--- src/rtl/rep3_pkg.sv ---
// Package shared by both ends of the triple-repetition serial link.
// Holds the line FSM state encoding, the line levels for each framing
// symbol, and a helper that gives the length of one frame in clock cycles.
package rep3_pkg;

  typedef enum logic [1:0] {
    IDLE  = 2'd0,
    START = 2'd1,
    DATA  = 2'd2,
    STOP  = 2'd3
  } rep3_state_t;

  localparam logic START_LVL = 1'b0;
  localparam logic STOP_LVL  = 1'b1;
  localparam logic IDLE_LVL  = 1'b1;

  // One START symbol, data_w DATA symbols and one STOP symbol, each held rep cycles.
  function automatic int frame_len(input int data_w, input int rep);
    return (data_w + 2) * rep;
  endfunction

endpackage

--- src/rtl/rep_tick_counter.sv ---
// Repeat counter for one symbol of the repetition link.
// Counts 0..REP-1 while enabled, wrapping back to 0, and flags the final
// repeat of the current symbol. Also used by the receiver to group samples.
// Ports:
//   clk         in   rising-edge clock
//   rst_n       in   synchronous active-low reset
//   en_i        in   advance the count this cycle
//   clr_i       in   force the count to 0 this cycle (wins over en_i)
//   cnt_o       out  current repeat index
//   last_tick_o out  high while the count sits at REP-1
module rep_tick_counter #(
  parameter int REP = 3,
  localparam int CW = (REP > 1) ? $clog2(REP) : 1
) (
  input  logic          clk,
  input  logic          rst_n,
  input  logic          en_i,
  input  logic          clr_i,
  output logic [CW-1:0] cnt_o,
  output logic          last_tick_o
);

  logic [CW-1:0] cnt_q;
  logic [CW-1:0] cnt_d;

  // Next count: clear has priority, otherwise wrap at the last repeat.
  always_comb begin
    cnt_d = cnt_q;
    if (clr_i) begin
      cnt_d = '0;
    end else if (en_i) begin
      if (cnt_q == CW'(REP - 1)) begin
        cnt_d = '0;
      end else begin
        cnt_d = cnt_q + 1'b1;
      end
    end
  end

  // Count register.
  always_ff @(posedge clk) begin
    if (!rst_n) begin
      cnt_q <= '0;
    end else begin
      cnt_q <= cnt_d;
    end
  end

  assign cnt_o       = cnt_q;
  assign last_tick_o = (cnt_q == CW'(REP - 1));

endmodule

--- src/rtl/rep3_serial_tx.sv ---
// Transmit end of the triple-repetition serial link.
// Takes parallel words on a valid/ready handshake and sends each as a frame:
// one START symbol, DATA_W data symbols LSB first, one STOP symbol. Every
// symbol is held for REP cycles so the receiver can majority-vote it.
// Ports:
//   clk        in   rising-edge clock
//   rst_n      in   synchronous active-low reset
//   in_data    in   word to send, captured only on acceptance
//   in_valid   in   source has a word
//   in_ready   out  a word can be accepted this cycle
//   tx_out     out  serial line, idles high (registered)
//   tx_busy    out  frame in progress (registered)
//   frame_done out  one-cycle pulse on the last STOP cycle (registered)
module rep3_serial_tx
  import rep3_pkg::*;
#(
  parameter int DATA_W = 8,
  parameter int REP    = 3,
  localparam int RCW   = $clog2(REP),
  localparam int BCW   = (DATA_W > 1) ? $clog2(DATA_W + 1) : 1
) (
  input  logic              clk,
  input  logic              rst_n,
  input  logic [DATA_W-1:0] in_data,
  input  logic              in_valid,
  output logic              in_ready,
  output logic              tx_out,
  output logic              tx_busy,
  output logic              frame_done
);

  // Reject parameter values the voting receiver cannot work with.
  if (REP < 3 || (REP % 2) == 0) begin : g_bad_rep
    $error("rep3_serial_tx: REP must be odd and >= 3");
  end
  if (DATA_W < 1 || DATA_W > 32) begin : g_bad_width
    $error("rep3_serial_tx: DATA_W must be in 1..32");
  end

  rep3_state_t       state_q;
  logic [DATA_W-1:0] shreg_q;
  logic [DATA_W-1:0] shreg_shift;
  logic [BCW-1:0]    bit_cnt_q;
  logic              tx_out_q;
  logic              tx_busy_q;
  logic              frame_done_q;
  logic [RCW-1:0]    rep_cnt;
  logic              last_tick;
  logic              accept;

  // Ready depends on registers only, so a source may wait for ready before raising valid.
  assign in_ready    = (state_q == IDLE) || ((state_q == STOP) && last_tick);
  assign accept      = in_valid && in_ready;
  assign shreg_shift = shreg_q >> 1;

  // The repeat counter runs for every symbol of a frame; acceptance restarts it
  // so a new frame always begins on repeat 0.
  rep_tick_counter #(
    .REP (REP)
  ) u_rep_cnt (
    .clk         (clk),
    .rst_n       (rst_n),
    .en_i        (state_q != IDLE),
    .clr_i       (accept),
    .cnt_o       (rep_cnt),
    .last_tick_o (last_tick)
  );

  // Frame FSM. Outputs are registered, so each transition loads the line level
  // of the symbol that starts on the following cycle. frame_done is raised one
  // edge early so it lines up with the final STOP repeat.
  always_ff @(posedge clk) begin
    if (!rst_n) begin
      state_q      <= IDLE;
      shreg_q      <= '0;
      bit_cnt_q    <= '0;
      tx_out_q     <= IDLE_LVL;
      tx_busy_q    <= 1'b0;
      frame_done_q <= 1'b0;
    end else begin
      frame_done_q <= 1'b0;
      unique case (state_q)
        IDLE: begin
          if (accept) begin
            state_q   <= START;
            shreg_q   <= in_data;
            tx_out_q  <= START_LVL;
            tx_busy_q <= 1'b1;
          end
        end
        START: begin
          if (last_tick) begin
            state_q   <= DATA;
            bit_cnt_q <= '0;
            tx_out_q  <= shreg_q[0];
          end
        end
        DATA: begin
          if (last_tick) begin
            shreg_q <= shreg_shift;
            if (bit_cnt_q == BCW'(DATA_W - 1)) begin
              state_q  <= STOP;
              tx_out_q <= STOP_LVL;
            end else begin
              bit_cnt_q <= bit_cnt_q + 1'b1;
              tx_out_q  <= shreg_shift[0];
            end
          end
        end
        STOP: begin
          if (rep_cnt == RCW'(REP - 2)) begin
            frame_done_q <= 1'b1;
          end
          if (last_tick) begin
            if (accept) begin
              state_q  <= START;
              shreg_q  <= in_data;
              tx_out_q <= START_LVL;
            end else begin
              state_q   <= IDLE;
              tx_out_q  <= IDLE_LVL;
              tx_busy_q <= 1'b0;
            end
          end
        end
        default: begin
          state_q <= IDLE;
        end
      endcase
    end
  end

  assign tx_out     = tx_out_q;
  assign tx_busy    = tx_busy_q;
  assign frame_done = frame_done_q;

endmodule
--- config.mk ---
export PLATFORM = asap7
export DESIGN_NAME = rep3_serial_tx
export DESIGN_NICKNAME = d
export VERILOG_FILES = /design/src/rtl/rep3_pkg.sv /design/src/rtl/rep_tick_counter.sv /design/src/rtl/rep3_serial_tx.sv
export SDC_FILE = /design/constraint.sdc
export NUM_CORES = 1
export LEC_CHECK = 0
export ABC_AREA = 1
export BUFFER_PORTS_ARGS = -buffer_cell BUFx3_ASAP7_75t_R
export CAP_MARGIN = 20
export CORE_MARGIN = 2
export CORE_UTILIZATION = 40
export CORNER = BC
export CTS_CLUSTER_DIAMETER = 25
export DETAILED_ROUTE_END_ITERATION = 12
export PLACE_DENSITY = 0.69
export SYNTH_ARGS = -nofsm -noshare
export SYNTH_HDL_FRONTEND = slang
export SYNTH_SLANG_ARGS = --single-unit
--- constraint.sdc ---
# times in ps, capacitances in fF
create_clock -name clk -period 200 [get_ports clk]
set_input_delay 50 -clock clk [delete_from_list [all_inputs] [get_ports clk]]
set_output_delay 50 -clock clk [all_outputs]
set_load 1 [all_outputs]
==> results of run 1 <==
sequential cells by signal (all words and copies together), names as in the netlist:
signal           cells
shreg_q              8
tx_busy              1
u_rep_cnt.cnt_o      2
tx_out               1
bit_cnt_q            4
frame_done           1
state_q              2
kinds of logic (layout without fill, tap and decap cells):
kind of cell           Yosys count  in the layout  share of synthesized area
AO/OA/AOI/OAI                   39             39                     0.2441
XOR/XNOR                         1              1                   0.008980
buffers and inverters           34             49                     0.1037
flip-flops                      19             19                     0.3102
AND/OR/NAND/NOR                 61             61                     0.3331
cell type report:
cell class,count,area [um2],area share
multi-input cells,101,10.47,0.5074
flip-flops and latches,19,5.570,0.2700
repair buffers,19,1.720,0.08339
well taps,48,1.400,0.06784
inverters,26,1.181,0.05724
clock buffers,4,0.2916,0.01413
power groups by stage:
stage | logic [W] | registers (W) | clock network, W
after floorplan | 0.0000693 | 0.000171 | 0
after global placement | 0.0000819 | 0.000172 | 0
after detailed placement | 0.0000830 | 0.000172 | 0
after CTS | 0.0000875 | 0.000166 | 0.0000739
after global routing | 0.0000917 | 0.000166 | 0.0000769
final | 0.0000867 | 0.000166 | 0.0000729
final timing paths:
kind	start	end	slack, ps
max	state_q[0]$_SDFFE_PN0P_	in_ready	10
min reg2reg	tx_busy$_SDFFE_PN0P_	tx_busy$_SDFFE_PN0P_	43
min	in_data[7]	shreg_q[7]$_SDFFE_PN0P_	33
max reg2reg	state_q[0]$_SDFFE_PN0P_	bit_cnt_q[1]$_SDFFE_PN0P_	13
synth_stat cells:
cell      number
NAND2x1       20
INVx2          3
DFFHQNx1      19
AOI21x1       11
NOR2x2         1
AND5x1         1
AO21x1         8
NOR2x1        28
OA21x2         3
NAND2x2        1
INVx1         23
BUFx3          1
AND2x2         2
AOI221x1       1
BUFx2          6
XNOR2x2        1
NOR3x1         1
AND4x1         2
NAND3x1        5
OAI21x1       16
BUFx6f         1
metal layers:
layer | GRT usage | vias to the layer above | wire [um]
M5 | 0.005898 | 0 | 5
M2 | 0.07132 | 638 | 117
M7 | 0 | - | 0
M6 | 0 | 0 | 0
M4 | 0.02042 | 5 | 30
M3 | 0.06412 | 53 | 132
M1 | - | 511 | -
per-stage QoR:
stage | cell area [um2] | hold slack (ps) | utilization | cells | total power [W]
after floorplan | 17.86 | 40.74 | - | 154 | 0.0002405
after global placement | 20.05 | 42.51 | 0.4696 | 210 | 0.0002541
after detailed placement | 20.05 | 42.18 | 0.4696 | 210 | 0.0002552
after CTS | 20.63 | 32.92 | 0.4833 | 217 | 0.0003272
after global routing | 20.63 | 33.15 | 0.4833 | 217 | 0.0003350
final | 20.63 | 33.22 | 0.4833 | 217 | 0.0003254
worst register-to-register path: cells and delay by family (launching register included):
family / cells / stage delay (ps)
AO/OA/AOI/OAI: 1 / 10
flip-flops: 1 / 50
AND/OR/NAND/NOR: 3 / 49
buffers and inverters: 3 / 67
what timing repair did:
action	4_1_cts	5_1_grt
resized for setup	2	0
setup endpoints to repair	1	0
endpoints found under the hold margin	0	0
setup buffers	3	0
==> impl_metrics.json, run 1 <==
{
  "period_needed_ps": 190.4,
  "final_common_cell": "NOR2x1",
  "grt_pass1_vias": 1174,
  "pin_count": 15,
  "grt_pass1_wl_um": 501,
  "grt_max_degree": 21,
  "area_growth_pct": 15.51,
  "final_cell_mix": "28 x NOR2x1, 23 x INVx1, 20 x NAND2x1, 18 x BUFx3, 17 x DFFHQNx1",
  "timing.final.max_slew_violations": 0,
  "first_pass_iters": 2,
  "path_buf_inv": 2,
  "root_buffer": "BUFx2",
  "row_count": 24,
  "p_per_area_nw_per_um2": 15770,
  "synth_fp_nets": 165,
  "timing.slew.headroom": 0.8131,
  "seqPwrFrac": 0.509,
  "ctsHoldBuffers": 0,
  "synth_area_leader_cell": "DFFHQNx1",
  "p_leak_nw": 11.62,
  "crit_arrival_ps": 140,
  "critPathLaunchType": "flip-flop",
  "cp_slowest_stage_delay_ps": 50,
  "fp.dieArea_um2": 114.1,
  "fmax_mhz": 5252,
  "slowest_stage": "DFFHQNx2",
  "hp-class": "in -> reg",
  "drt_iter0_drc": 9,
  "worstMarginPinSlew_ps": 59.82,
  "skew_ps": 2.650,
  "dp_hpwl_um": 228.2,
  "die_h_um": 10.68,
  "ir_worst_vdd_v": 0.003399,
  "place_congestion": 0.4842,
  "worst_r2r_path_depth": 7,
  "nNetsFinal": 181,
  "period_share": 0.9520,
  "netlist_instances": 154,
  "drtAntennaViolNets": 0,
  "insertedDiodeCount": 0,
  "cp_num_cells": 4,
  "layout_setup_ws_ps": 9.593,
  "overflow": 0,
  "fill_cells": 236,
  "combinationalPowerShare": 0.267,
  "synth.area.top_cells": "DFFHQNx1 31%, NOR2x1 14%, OAI21x1 10%",
  "start_util": 0.4184,
  "finalSetupViolCount": 0,
  "ctsLongestPathBuffers": 2,
  "end_kind": "output port",
  "synth_top_area_frac": 0.3102,
  "vias": 1207,
  "grt_setup_unrepaired": "no",
  "cp_top_family": "flip-flops",
  "sw_frac_of_total": 0.3259,
  "hold_viol_final": 0,
  "clk_transition_reported_paths_ps": 25,
  "gr-usage-all-layers": 0.03327,
  "drive_gt1_frac": 0.2130,
  "status": "finished, final reports clean",
  "setup_tns_ps": 0,
  "synth_cell_types": 21,
  "holdPathStages": 3,
  "htreeDepth": 1,
  "p_clk_frac": 0.224,
  "core_area_um2": 42.69,
  "drv_cap": 0,
  "yosys_warnings": 1,
  "crit_type": "reg -> out",
  "worstPathCellList": "INVx2 > NAND2x1 > OAI21x1 > BUFx3",
  "wl_um": 285,
  "routedWlPerCell_um": 1.313,
  "viasPerCell": 5.562,
  "clock_latency_ps": 34,
  "clock_sinks": 19,
  "ys_ff_latch": 19,
  "cp_max_fo": 4,
  "critPathRequiredTime_ps": 150,
  "p_int_w": 0.0002193,
  "drcViolationCount": 0,
  "cts_tree": "built",
  "cts_buffers": 3,
  "syn-cell-area_um2": 17.86,
  "synth_seq_area_share": 0.3102,
  "port_buffers": 14,
  "die_x_um": 10.68,
  "dp_worst_setup_slack_ps": 19.37,
  "p_sw_w": 0.0001060,
  "syn_area_per_cell_um2": 0.1160
}
(Power assumes the default switching activity.)
==> inputs of run 2 (changes only) <==
Settings changed: CORE_UTILIZATION 40 to 30, PLACE_DENSITY 0.69 to 0.57, SETUP_SLACK_MARGIN set to 30.0, SKIP_LAST_GASP set to 1.
==> run 2 against run 1 <==
Compared with the run above:
- critical path depth rose by 1
- sequential cell count did not move
- clock skew fell by 0.085 ps
- core utilization fell by 7.6 points
- worst hold slack got worse by 1.6 ps
- sequential power barely moved
- first-iteration DRC count rose to 4.6 times the previous value
- largest power group unchanged
- highest routed layer unchanged
==> impl_metrics.json, run 2 (synthesis results as in run 1) <==
{
  "crit_type": "reg -> out",
  "vias": 1236,
  "fill_cells": 295,
  "cp_slowest_stage_delay_ps": 48,
  "insertedDiodeCount": 0,
  "worstPathCellList": "BUFx6f > INVx5 > NAND2x2 > OAI21x1 > BUFx3",
  "critPathLaunchType": "flip-flop",
  "post-route-util": 0.4071,
  "regMostFlops": "shreg_q",
  "root_buffer": "BUFx2",
  "final_common_cell": "BUFx3",
  "hold_viol_final": 0,
  "fmax_mhz": 5293,
  "nNetsFinal": 196,
  "grt_setup_unrepaired": "yes",
  "crit_arrival_ps": 139,
  "pin_count": 15,
  "port_buffers": 14,
  "top_regs": "shreg_q x8, bit_cnt_q x4",
  "end_kind": "output port",
  "grt_pass1_vias": 1179,
  "die_h_um": 11.72,
  "area_growth_pct": 26.53,
  "hp-class": "in -> reg",
  "overflow": 0,
  "ctsLongestPathBuffers": 2,
  "final_cell_mix": "29 x BUFx3, 28 x NOR2x1, 23 x INVx1, 17 x NAND2x1",
  "slowest_stage": "DFFHQNx2",
  "routedWlPerCell_um": 1.349,
  "fin_cells": 238,
  "place_congestion": 0.5412,
  "cp_max_fo": 2,
  "cts_tree": "built",
  "setup_tns_ps": 0,
  "drtAntennaViolNets": 0,
  "fp.dieArea_um2": 137.2,
  "largest_reg_flops": 8,
  "drt_iter0_drc": 41,
  "viasPerCell": 5.193,
  "p_leak_nw": 14.14,
  "gr-usage-all-layers": 0.02891,
  "period_share": 0.9447,
  "drive_gt1_frac": 0.2989,
  "core_area_um2": 55.51,
  "drcViolationCount": 0,
  "clock_latency_ps": 34,
  "status": "finished, final reports clean",
  "clock_sinks": 19,
  "timing.slew.headroom": 0.8418,
  "skew_ps": 2.565,
  "start_util": 0.3218,
  "finalSetupViolCount": 0,
  "critPathRequiredTime_ps": 150,
  "ir_worst_vdd_v": 0.002773,
  "worstMarginPinSlew_ps": 50.62,
  "die_x_um": 11.72,
  "drv_cap": 0,
  "dp_hpwl_um": 252.8,
  "cts_buffers": 3,
  "row_count": 27,
  "first_pass_iters": 3,
  "wl_um": 321,
  "clk_transition_reported_paths_ps": 25,
  "p_per_area_nw_per_um2": 15150,
  "cp_top_family": "flip-flops",
  "grt_pass1_wl_um": 522,
  "timing.final.max_slew_violations": 0,
  "dp.cells": 222,
  "grt_max_degree": 16,
  "ctsHoldBuffers": 0,
  "path_buf_inv": 3,
  "period_needed_ps": 188.9,
  "htreeDepth": 1
}
[run 2: area by class of cell]
class / count / area (um2) / share of cell area
inverters: 26 / 1.239 / 0.05484
repair buffers: 34 / 3.266 / 0.1445
multi-input cells: 101 / 10.64 / 0.4710
clock buffers: 4 / 0.2916 / 0.01290
well taps: 54 / 1.575 / 0.06968
flip-flops and latches: 19 / 5.584 / 0.2471
[run 2: final timing paths]
| path | slack, ps | to | cells past startpoint | startpoint |
|---|---|---|---|---|
| setup / recovery | 11 | in_ready | 5 | state_q[0]$_SDFFE_PN0P_ |
| hold / removal | 32 | shreg_q[7]$_SDFFE_PN0P_ | 3 | in_data[7] |
| setup reg to reg | 33 | bit_cnt_q[2]$_SDFFE_PN0P_ | 6 | state_q[1]$_SDFFE_PN0P_ |
| hold reg to reg | 44 | tx_busy$_SDFFE_PN0P_ | 1 | tx_busy$_SDFFE_PN0P_ |
[run 2: power by group]
part	internal (W)	switching, W
Combinational	0.0000469	0.0000565
Sequential	0.000157	0.00000872
Clock	0.0000268	0.0000461
Total	0.000231	0.000111
[run 2: what timing repair did]
item	CTS	global route
gates resized for setup	10	1
pin swaps	1	2
setup buffers	6	6
endpoints found under the setup margin	12	11
[run 2: metal layers]
metal / routed length (um) / global-route usage / share of wire / vias up
M1: - / - / - / 541
M2: 138 / 0.06269 / 0.43 / 665
M3: 149 / 0.05384 / 0.46 / 26
M4: 26 / 0.01926 / 0.081 / 4
M5: 6 / 0.005096 / 0.019 / 0
M6: 0 / 0 / 0 / 0
M7: 0 / 0 / 0 / -
[run 2: stage by stage]
step	cell area, um2	hold slack (ps)	setup slack [ps]	total power [W]
detailed placement	20.82	43.79	15.62	0.0002607
floorplan	17.88	40.74	30.08	0.0002406
finish	22.60	31.61	11.06	0.0003424
global route	22.60	30.77	6.242	0.0003550
global placement	20.82	42.46	15.80	0.0002601
CTS	22.02	31.44	10.58	0.0003420
[run 2: tightest hold or removal path: cells and delay by family]
family          cells  cell delay, ps
compound gates      1               8
buf+inv             1              10
simple gates        1              12
